$ cat src/rtl/apb_pkg.sv
// Shared APB constants and FSM state encoding for the completer and master_bridge.
package apb_pkg;

    localparam int unsigned APB_ADDR_W = 32;
    localparam int unsigned APB_DATA_W = 32;
    localparam int unsigned WAIT_CNT_W = 4;

    typedef enum logic [1:0] {
        IDLE   = 2'd0,
        WAIT   = 2'd1,
        ACCESS = 2'd2
    } apb_state_e;

endpackage

$ cat src/rtl/apb_slave_regs_if.sv
// APB bus bundle between one requester (bridge) and one completer.
interface apb_slave_regs_if
    import apb_pkg::*;
#(
    parameter int unsigned ADDR_W = APB_ADDR_W,
    parameter int unsigned DATA_W = APB_DATA_W
) ();

    logic              psel;
    logic              penable;
    logic              pwrite;
    logic [ADDR_W-1:0] paddr;
    logic [DATA_W-1:0] pwdata;
    logic              pready;
    logic [DATA_W-1:0] prdata;
    logic              pslverr;

    modport master (
        output psel, penable, pwrite, paddr, pwdata,
        input  pready, prdata, pslverr
    );

    modport slave (
        input  psel, penable, pwrite, paddr, pwdata,
        output pready, prdata, pslverr
    );

endinterface

$ cat src/rtl/apb_wait_ctr.sv
// Loadable down-counter with a registered zero flag, used to pace APB wait states.
module apb_wait_ctr #(
    parameter int unsigned W = 4
) (
    input  logic         clk,
    input  logic         rst,
    input  logic         load_i,
    input  logic [W-1:0] load_val_i,
    input  logic         dec_i,
    output logic         zero_o
);

    logic [W-1:0] cnt_q;
    logic         zero_q;

    // Zero flag is tracked alongside the count so it is available straight from a flop.
    always_ff @(posedge clk) begin
        if (rst) begin
            cnt_q  <= '0;
            zero_q <= 1'b1;
        end else if (load_i) begin
            cnt_q  <= load_val_i;
            zero_q <= (load_val_i == '0);
        end else if (dec_i && !zero_q) begin
            cnt_q  <= cnt_q - W'(1);
            zero_q <= (cnt_q == W'(1));
        end
    end

    assign zero_o = zero_q;

endmodule

$ cat src/rtl/apb_slave_regs.sv
// APB completer with a word-addressed register file and a fixed number of wait states.
module apb_slave_regs
    import apb_pkg::*;
#(
    parameter int unsigned ADDR_W      = APB_ADDR_W,
    parameter int unsigned DATA_W      = APB_DATA_W,
    parameter int unsigned DEPTH       = 16,
    parameter int unsigned WAIT_STATES = 0
) (
    input  logic             pclk,
    input  logic             Reset,
    apb_slave_regs_if.slave  bus
);

    localparam int unsigned IDX_W = $clog2(DEPTH);
    localparam int unsigned CNT_W = WAIT_CNT_W;
    localparam logic [CNT_W-1:0] CNT_LOAD = CNT_W'((WAIT_STATES == 0) ? 0 : WAIT_STATES - 1);

    apb_state_e        state_q;
    logic [IDX_W-1:0]  idx_q;
    logic              write_q;
    logic              err_q;
    logic [DATA_W-1:0] wdata_q;
    logic              pready_q;
    logic              pslverr_q;
    logic [DATA_W-1:0] prdata_q;
    logic [DATA_W-1:0] regs_q [DEPTH];

    logic              setup_c;
    logic [IDX_W-1:0]  in_idx_c;
    logic              in_err_c;
    logic              cnt_load_c;
    logic              cnt_dec_c;
    logic              cnt_zero;

    // Decode of the live bus address; only used on the setup edge.
    assign setup_c    = (state_q == IDLE) && bus.psel && !bus.penable;
    assign in_idx_c   = bus.paddr[IDX_W+1:2];
    assign in_err_c   = (bus.paddr[1:0] != 2'b00) || ((bus.paddr >> (IDX_W + 2)) != '0);
    assign cnt_load_c = setup_c && (WAIT_STATES != 0);
    assign cnt_dec_c  = (state_q == WAIT) && bus.psel;

    apb_wait_ctr #(
        .W (CNT_W)
    ) u_wait_ctr (
        .clk        (pclk),
        .rst        (Reset),
        .load_i     (cnt_load_c),
        .load_val_i (CNT_LOAD),
        .dec_i      (cnt_dec_c),
        .zero_o     (cnt_zero)
    );

    always_ff @(posedge pclk) begin
        if (Reset) begin
            state_q   <= IDLE;
            idx_q     <= '0;
            write_q   <= 1'b0;
            err_q     <= 1'b0;
            wdata_q   <= '0;
            pready_q  <= 1'b0;
            pslverr_q <= 1'b0;
            prdata_q  <= '0;
            for (int i = 0; i < DEPTH; i++) begin
                regs_q[i] <= '0;
            end
        end else begin
            case (state_q)
                IDLE: begin
                    if (setup_c) begin
                        idx_q   <= in_idx_c;
                        write_q <= bus.pwrite;
                        err_q   <= in_err_c;
                        wdata_q <= bus.pwdata;
                        if (WAIT_STATES == 0) begin
                            state_q   <= ACCESS;
                            pready_q  <= 1'b1;
                            pslverr_q <= in_err_c;
                            if (!bus.pwrite) begin
                                prdata_q <= in_err_c ? '0 : regs_q[in_idx_c];
                            end
                        end else begin
                            state_q <= WAIT;
                        end
                    end
                end
                WAIT: begin
                    // Dropping psel mid-wait abandons the transfer silently.
                    if (!bus.psel) begin
                        state_q <= IDLE;
                    end else if (cnt_zero) begin
                        state_q   <= ACCESS;
                        pready_q  <= 1'b1;
                        pslverr_q <= err_q;
                        if (!write_q) begin
                            prdata_q <= err_q ? '0 : regs_q[idx_q];
                        end
                    end
                end
                ACCESS: begin
                    if (bus.psel && bus.penable && pready_q && write_q && !err_q) begin
                        regs_q[idx_q] <= wdata_q;
                    end
                    pready_q  <= 1'b0;
                    pslverr_q <= 1'b0;
                    state_q   <= IDLE;
                end
                default: begin
                    state_q <= IDLE;
                end
            endcase
        end
    end

    assign bus.pready  = pready_q;
    assign bus.pslverr = pslverr_q;
    assign bus.prdata  = prdata_q;

endmodule

$ cat src/flat_wrapper.sv
// flat-port wrapper written by rule: the top's interface ports become plain ports
module apb_slave_regs_flat import apb_pkg::*;
#(
    parameter int unsigned ADDR_W      = APB_ADDR_W,
    parameter int unsigned DATA_W      = APB_DATA_W,
    parameter int unsigned DEPTH       = 16,
    parameter int unsigned WAIT_STATES = 0
)
  (pclk, Reset, bus_psel, bus_penable, bus_pwrite, bus_paddr, bus_pwdata, bus_pready, bus_prdata, bus_pslverr);
  apb_slave_regs_if #(.ADDR_W(ADDR_W), .DATA_W(DATA_W)) bus_i ();
  input  logic pclk;
  input  logic Reset;
  input wire logic [$bits(bus_i.psel)-1:0] bus_psel;
  input wire logic [$bits(bus_i.penable)-1:0] bus_penable;
  input wire logic [$bits(bus_i.pwrite)-1:0] bus_pwrite;
  input wire logic [$bits(bus_i.paddr)-1:0] bus_paddr;
  input wire logic [$bits(bus_i.pwdata)-1:0] bus_pwdata;
  output wire logic [$bits(bus_i.pready)-1:0] bus_pready;
  output wire logic [$bits(bus_i.prdata)-1:0] bus_prdata;
  output wire logic [$bits(bus_i.pslverr)-1:0] bus_pslverr;
  assign bus_i.psel = bus_psel;
  assign bus_i.penable = bus_penable;
  assign bus_i.pwrite = bus_pwrite;
  assign bus_i.paddr = bus_paddr;
  assign bus_i.pwdata = bus_pwdata;
  assign bus_pready = bus_i.pready;
  assign bus_prdata = bus_i.prdata;
  assign bus_pslverr = bus_i.pslverr;
  apb_slave_regs #(.ADDR_W(ADDR_W), .DATA_W(DATA_W), .DEPTH(DEPTH), .WAIT_STATES(WAIT_STATES)) u_core (.pclk(pclk), .Reset(Reset), .bus(bus_i));
endmodule
$ cat config.mk
export PLATFORM = ihp-sg13g2
export DESIGN_NAME = apb_slave_regs_flat
export DESIGN_NICKNAME = d
export VERILOG_FILES = /design/src/rtl/apb_pkg.sv /design/src/rtl/apb_slave_regs_if.sv /design/src/rtl/apb_wait_ctr.sv /design/src/rtl/apb_slave_regs.sv /design/src/flat_wrapper.sv
export SDC_FILE = /design/constraint.sdc
export NUM_CORES = 1
export LEC_CHECK = 0
export ABC_AREA = 1
export BUFFER_PORTS_ARGS = -buffer_cell sg13g2_buf_2
export CORE_ASPECT_RATIO = 1.5
export CORE_MARGIN = 20
export CORE_UTILIZATION = 50
export DETAILED_ROUTE_END_ITERATION = 16
export PLACE_DENSITY_LB_ADDON = 0.2
export SYNTH_ARGS = -nofsm -noshare
export SYNTH_HDL_FRONTEND = slang
export SYNTH_SLANG_ARGS = --single-unit
$ cat constraint.sdc
create_clock -name pclk -period 2.4 [get_ports pclk]
set_input_delay 0.48 -clock pclk [delete_from_list [all_inputs] [get_ports pclk]]
set_output_delay 0.48 -clock pclk [all_outputs]
set_load 0.02 [all_outputs]
==> metrics.cfg, run 1 <==
[worst_setup_path]
crit_path_end_kind=flop
timing.critical_path.slowest_cell_delay_ns=0.37
crit_chain=buf_2 -> nand2_2 -> nor3_2 -> nand3_1 -> nor2_2 -> nand2_2 -> inv_16 -> buf_1 -> nand2_2 -> nand2_2
startpoint_type=input pin
slowest_stage=sg13g2_nand2_2
cp_data_arrival_time_ns=1.98
crit_required_ns=2.61
crit_type=input pin to flop
worst-path-max-fanout=8
crit_path_top_cell_by_count=sg13g2_nand2_2

[timing]
finalMaxSlewViolations=0
timing.final.ws_setup_ns=0.630
finalHoldViolations=0
finalSetupViolCount=0
layout_min_cycle_time_ns=1.77
max_clk_rate_ghz=0.565
fin_worst_hold_slack_ns=0.289
period_share_pct=73.7
worst_pin_slew_ns=0.382
fanout_violations=1
setup_repair_after_global_routing_missed_its_margin=false
slew-limit-headroom_pct=84.7
finalSetupTns_ns=0
timing.clock.skew_ns=0.0110

[yosys]
synth.cell_area_um2=61100
ys_ff_latch=584
synthDominantAreaCellType=sg13g2_dfrbpq_1
post_synth_num_cell_types=20
synth_area_per_cell_um2=16.3
synth_seq_area_share_pct=46.8
netlist.area_leader.share_pct=46.8
syn_inst=3745
yosysWarningCount=1
synth.area.top_cells=sg13g2_dfrbpq_1 (47%), sg13g2_nand2_2 (17%), sg13g2_nand3_1 (15%)

[clock_network]
cts_tree=done
cts.hold.buffers_added=0
clk_root_buffer_cell=sg13g2_buf_16
post_cts.repair.setup_buffers=0
post_cts.resized_instances=0
number_of_buffers_added_by_the_clock_tree_synthesis_step=90
clk_path_buf_depth=3
worstSkewPairLatency_ns=0.34
tritoncts_num_sinks=584
clk_slew_on_worst_s_h_paths_ns=0.02
cts.htree.levels=4

[power]
cellPowerDensity_nw_per_um2=338
p_switching_mw=3.81
power.internal_mw=19.3
netSwitchingFraction_pct=16.4
pwr-share-seq_pct=57.5
power.ir.vdd_worst_mv=12.4
power_frac_comb_pct=4.0
pwr-share-clk_pct=38.5
total_power_after_layout_mw=23.1
p_leak_nw=3630

[placement]
gpl.final_weighted_congestion=0.515
dpl.hpwl_um=103000
place_ws_ns=0.314
dp.cells=4587
post_dp_cell_area_um2=64000
port-buffer-count=102

[floorplanning]
design.core.area_um2=121000
chipWidth_um=325
io_pins=103
die_h_um=468
start_util_pct=50.6
well_tap_count=0
rows=112
die_area_um2=152000

[outcome]
failed_checks=fanout limit
outcome=finished, violations left

[grt]
vias_in_the_first_global_route=26800
grt_remaining_overflow=0
track_usage_pct=11.4
antenna_found_initial=0
grt_start_max_net_pins=17
grt_pass1_wl_um=202000

[layout]
layout_commonest_cell=sg13g2_nand3_1
post_layout_instance_count_excluding_filler_cells=4684
filler_cell_count=6745
flow.area_growth_from_synthesis_pct=12.0
fin_nets=4748
layout.cell_area.non_filler_um2=68400
commonest_cells_after_routing_fill_and_taps_aside=sg13g2_nand3_1 (994), sg13g2_nand2_2 (977), sg13g2_nand2_1 (650)
antenna-diode-count=0
post-route-util_pct=56.7
layout-drive-gt1-share_pct=27.4

[routing]
routed_wl_um=135000
detail_route.drc_violations=0
postRouteAntennaNets=0
route.detailed.vias_per_inst=5.76
post_drt_wl_per_cell_um=28.8
number_of_iterations_in_the_first_detailed_routing_pass=4
detailroute.via_count=27000
drt_iter0_markers=1589

[hold_path]
hold_path_class=flop to flop

[flow_run]
maxCapViolCount=0

==> cell usage after synthesis <==
library cell and number:
sg13g2_nand3_1 994, sg13g2_nand2_2 977, sg13g2_nand2_1 650, sg13g2_dfrbpq_1 584, sg13g2_buf_2 163, sg13g2_buf_1 70
sg13g2_buf_16 60, sg13g2_buf_8 58, sg13g2_inv_1 42, sg13g2_a21oi_1 39, sg13g2_o21ai_1 36, sg13g2_nor2_1 25
sg13g2_inv_16 16, sg13g2_buf_4 14, sg13g2_nor2_2 9, sg13g2_inv_2 3, sg13g2_nor3_2 2, sg13g2_and2_1 1
sg13g2_nand2b_1 1, sg13g2_tiehi 1
==> power by group through the flow <==
stage	Sequential [mW]	Clock, mW	Combinational [mW]
after global routing	13.3	9.29	1.04
after CTS	13.3	8.95	0.913
final	13.3	8.92	0.931
after global placement	13.4	0	0.908
after floorplan	13.4	0	0.645
after detailed placement	13.4	0	0.910
==> sequential cells by signal (all words and copies together) (netlist names) <==
| register | count |
|---|---|
| u_core.idx_q | 4 |
| u_core.regs_q | 512 |
| u_core.err_q | 1 |
| u_core.bus.pslverr | 1 |
| u_core.bus.prdata | 32 |
| u_core.wdata_q | 32 |
| u_core.bus.pready | 1 |
| u_core.write_q | 1 |
==> metal layers <==
metal / global-route usage [%] / wire length (µm)
Metal5: 0 / 86
Metal4: 0.207 / 4860
Metal3: 16.9 / 55900
Metal2: 29.8 / 74100
==> layout make-up <==
cell class	instances	area [µm²]	share of cell area [%]
Timing Repair Buffer	624	5000	7.30
Clock buffer	97	4400	6.43
Tie cell	584	4240	6.19
Inverter	61	802	1.17
Sequential cell	584	28600	41.8
Multi-Input combinational cell	2734	25400	37.1
==> worst paths after layout <==
kind	slack, ns	cells past startpoint	from	end
max reg2reg	0.64	9	u_core.bus.pready	u_core.regs_q[8][9]
min	0.29	2	u_core.bus.prdata[18]	u_core.bus.prdata[18]
min reg2reg	0.29	2	u_core.bus.prdata[18]	u_core.bus.prdata[18]
max	0.63	10	bus_penable	u_core.regs_q[8][9]
==> critical path, delay by kind of cell <==
kind,cells,cell delay (ns)
buf+inv,3,0.48
simple gates,7,1.03
==> logic make-up (layout without fill, tap and decap cells) <==
logic type,after synthesis,in the layout,synth area share [%]
buffers and inverters,426,782,11.6
and+or+nand+nor,2659,2659,40.4
DFF,584,584,46.8
AOI/OAI and AO/OA,75,75,1.11
other,1,584,0.0119
No activity file was read; power rests on OpenSTA's default activity.
==> run 2, diff against run 1 <==
- ABC_AREA: 1 -> 0
- clock period: 2.4 -> 1.5 ns (I/O delays scaled with it)
==> run 2 against run 1 <==
Net effect:
- the run still ends with fanout limit unresolved
- register-to-register slack worse by 0.54 ns
- synthesized area shrank 9.9%
- global-route usage decreased by 1.0 points
- core utilization is 5.2 points higher
- highest routed layer is now Metal4
- non-clock buffer count down 40
- setup slack worse by 0.53 ns
- wire length decreased by 18%
- first-iteration DRC count down 26%
- synthesized cell count fell by 22%
- clock-buffer cell count is the same
==> metrics.cfg, run 2 <==
[yosys]
synth.area.top_cells=sg13g2_dfrbpq_1 (52%), sg13g2_o21ai_1 (8.5%), sg13g2_nand2b_1 (7.5%)  ; was sg13g2_dfrbpq_1 (47%), sg13g2_nand2_2 (17%), sg13g2_nand3_1 (15%)
post_synth_num_cell_types=27  ; was 20
synth_area_per_cell_um2=18.9  ; was 16.3 µm²
ys_ff_latch=584  ; unchanged
synthFlopType=sg13g2_dfrbpq_1  ; unchanged
yosysWarningCount=1  ; unchanged
synth_seq_area_share_pct=52.0  ; was 46.8%
synth.cell_area_um2=55000  ; was 61100 µm²
synthDominantAreaCellType=sg13g2_dfrbpq_1  ; unchanged
netlist.area_leader.share_pct=52.0  ; was 46.8%
synth.most_common_cell=sg13g2_dfrbpq_1  ; was sg13g2_nand3_1
synth_cell_count_leaders=sg13g2_dfrbpq_1 (584), sg13g2_nand2_1 (554), sg13g2_o21ai_1 (513)  ; was sg13g2_nand3_1 (994), sg13g2_nand2_2 (977), sg13g2_nand2_1 (650)
syn_inst=2907  ; was 3745

[routing]
metal4_wirelength_um=2170  ; was 4860 µm
routed_wl_um=111000  ; was 135000 µm
number_of_iterations_in_the_first_detailed_routing_pass=4  ; unchanged
detail_route.drc_violations=0  ; unchanged
postRouteAntennaNets=0  ; unchanged
post_drt_wl_per_cell_um=28.6  ; was 28.8 µm
route.detailed.vias_per_inst=5.79  ; was 5.76
drt_iter0_markers=1183  ; was 1589
detailroute.via_count=22400  ; was 27000
routed_metal2_length_um=61600  ; was 74100 µm
total_length_of_routed_metal3_wires_um=47000  ; was 55900 µm

[timing]
timing.clock.skew_ns=0.00660  ; was 0.0110 ns
worst_pin_slew_ns=0.466  ; was 0.382 ns
finalSetupViolCount=0  ; unchanged
layout_min_cycle_time_ns=1.40
finalHoldViolations=0  ; unchanged
timing.final.ws_setup_ns=0.0997  ; was 0.630 ns
max_clk_rate_ghz=0.714
finalMaxSlewViolations=0  ; unchanged
slew-limit-headroom_pct=81.4  ; was 84.7%
setup_repair_after_global_routing_missed_its_margin=true  ; was false
fanout_violations=1  ; unchanged
period_share_pct=93.4

[worst_setup_path]
worstReg2RegStart=u_core.write_q  ; was u_core.bus.pready
crit_required_ns=1.69  ; was 2.61 ns
crit_type=flop to flop  ; was input pin to flop
worst-path-max-fanout=8  ; unchanged
rr_worst_depth=10  ; was 9
cp_data_arrival_time_ns=1.59  ; was 1.98 ns
crit_path_end_kind=flop  ; unchanged
startpoint_type=flop  ; was input pin
rr_endpoint=u_core.regs_q[7][20]  ; was u_core.regs_q[8][9]
worst-r2r-setup-slack_ns=0.1  ; was 0.64 ns

[placement]
place_ws_ns=-0.154  ; was 0.314 ns
port-buffer-count=102  ; unchanged
gpl.final_weighted_congestion=0.535  ; was 0.515
dp.cells=3767  ; was 4587
post_dp_cell_area_um2=62500  ; was 64000 µm²
dpl.hpwl_um=84100  ; was 103000 µm

[floorplanning]
rows=106  ; was 112
chipWidth_um=311  ; was 325 µm
die_area_um2=139000  ; was 152000 µm²
io_pins=103  ; unchanged
start_util_pct=50.8  ; was 50.6%
die_h_um=446  ; was 468 µm
design.core.area_um2=108000  ; was 121000 µm²
well_tap_count=0  ; unchanged

[layout]
largest_register_ff_count=512  ; unchanged
layout.cell_area.non_filler_um2=67000  ; was 68400 µm²
layout-drive-gt1-share_pct=11.7  ; was 27.4%
max_flop_register=u_core.regs_q  ; unchanged
fin_nets=3931  ; was 4748
post_layout_instance_count_excluding_filler_cells=3867  ; was 4684
antenna-diode-count=0  ; unchanged
flow.area_growth_from_synthesis_pct=21.9  ; was 12.0%
commonest_cells_after_routing_fill_and_taps_aside=sg13g2_dfrbpq_1 (584), sg13g2_tiehi (584), sg13g2_nand2_1 (554)  ; was sg13g2_nand3_1 (994), sg13g2_nand2_2 (977), sg13g2_nand2_1 (650)
filler_cell_count=5358  ; was 6745

[power]
p_leak_nw=3050  ; was 3630 nW
power.ir.vdd_worst_mv=21.6  ; was 12.4 mV
pwr-share-seq_pct=57.5  ; about the same
power.internal_mw=31.3  ; was 19.3 mW
p_switching_mw=5.57  ; was 3.81 mW
pwr-share-clk_pct=38.3  ; was 38.5%
power_frac_comb_pct=4.2  ; was 4.0%
netSwitchingFraction_pct=15.1  ; was 16.4%
cellPowerDensity_nw_per_um2=551  ; was 338 nW/µm²

[grt]
grt_start_max_net_pins=17  ; unchanged
grt_remaining_overflow=0  ; unchanged
track_usage_pct=10.4  ; was 11.4%
vias_in_the_first_global_route=23000  ; was 26800
grt_pass1_wl_um=169000  ; was 202000 µm
antenna_found_initial=1  ; was 0

[outcome]
outcome=finished, violations left  ; unchanged
failed_checks=fanout limit  ; unchanged

[hold_path]
hold_path_class=input pin to flop  ; was flop to flop
timing.hold.worst_endpoint=u_core.wdata_q[18]  ; was u_core.bus.prdata[18]
hp-start=bus_pwdata[18]  ; was u_core.bus.prdata[18]
worst_hold_path.num_cells=3  ; was 2

[clock_network]
number_of_buffers_added_by_the_clock_tree_synthesis_step=90  ; unchanged
clk_root_buffer_cell=sg13g2_buf_16  ; unchanged
cts_tree=done  ; unchanged
tritoncts_num_sinks=584  ; unchanged
clk_path_buf_depth=3  ; unchanged
clk_slew_on_worst_s_h_paths_ns=0.03  ; was 0.02 ns
cts.htree.levels=4  ; unchanged
worstSkewPairLatency_ns=0.33  ; was 0.34 ns

[flow_run]
maxCapViolCount=0  ; unchanged

run 2: cell count changes after synthesis, sizes merged, moves of 57 or more:
cell | before | now
inv | 61 | 4
nand2b | 1 | 454
o21ai | 36 | 513
mux4 | 0 | 96
nand3 | 994 | 1
nor2b | 0 | 67
buf | 365 | 304
mux2 | 0 | 224
nand2 | 1627 | 554
run 2: through the flow:
step	hold slack, ns	util (%)	setup TNS, ns	total power [mW]
final	0.136	61.9	0	36.9
after detailed placement	0.276	57.7	-18.66	22.9
after floorplan	0.277	-	0	22.4
after CTS	0.0734	61.8	0	37.0
after global routing	0.0572	61.9	-0.0229	37.7
after global placement	0.276	57.7	-19.96	22.9
run 2: layout make-up:
cell class / instances / area, µm² / area share, %
sequential: 584 / 28600 / 42.7
multi-input combinational: 2014 / 22200 / 33.2
timing repair buffer: 584 / 7550 / 11.3
clock buffer: 97 / 4400 / 6.56
tie: 584 / 4240 / 6.32
inverter: 4 / 23.6 / 0.0352
run 2: critical path: stages, from the launching register on:
cell and delay, ns:
sg13g2_dfrbpq_1 0.18, sg13g2_nor2b_2 0.10, sg13g2_nand4_1 0.13, sg13g2_buf_4 0.14
sg13g2_buf_2 0.10, sg13g2_nor3_2 0.17, sg13g2_buf_2 0.14, sg13g2_buf_8 0.10
sg13g2_buf_8 0.08, sg13g2_nand2_1 0.05, sg13g2_o21ai_1 0.07
run 2: kinds of logic after synthesis:
| kind of cell | Yosys count | share of synthesized area [%] |
|---|---|---|
| other cells | 1 | 0.0132 |
| flops | 584 | 52.0 |
| mux | 320 | 14.0 |
| compound gates | 550 | 9.07 |
| simple gates | 1144 | 17.3 |
| buf+inv | 308 | 7.59 |
run 2: power groups by stage:
stage | combinational [mW] | clock (mW) | sequential, mW
3_5_place_dp | 1.52 | 0 | 21.4
5_1_grt | 1.66 | 14.8 | 21.2
2_1_floorplan | 1.10 | 0 | 21.3
3_3_place_gp | 1.51 | 0 | 21.4
6_report | 1.55 | 14.2 | 21.2
4_1_cts | 1.52 | 14.2 | 21.2
run 2: routing by layer:
layer   track usage (%)  share of wire (%)
Metal3             15.7                 42
Metal2             26.8                 56
Metal4           0.0648                2.0
Metal5                0                  0
run 2: how the worst max path moves through the flow:
stage / endpoint / cells after the start / startpoint
6_report: u_core.regs_q[7][20] / 10 / u_core.write_q
5_1_grt: u_core.regs_q[7][20] / 10 / u_core.write_q
2_1_floorplan: u_core.regs_q[4][10] / 9 / Reset
4_1_cts: u_core.regs_q[5][22] / 9 / u_core.write_q
3_3_place_gp: u_core.regs_q[12][9] / 11 / bus_penable
3_5_place_dp: u_core.regs_q[5][22] / 10 / bus_penable
run 2: timing repair:
item                       CTS  global route
hold buffers                 0             0
setup buffers                0             3
resized for setup            0            14
setup endpoints to repair    0            85
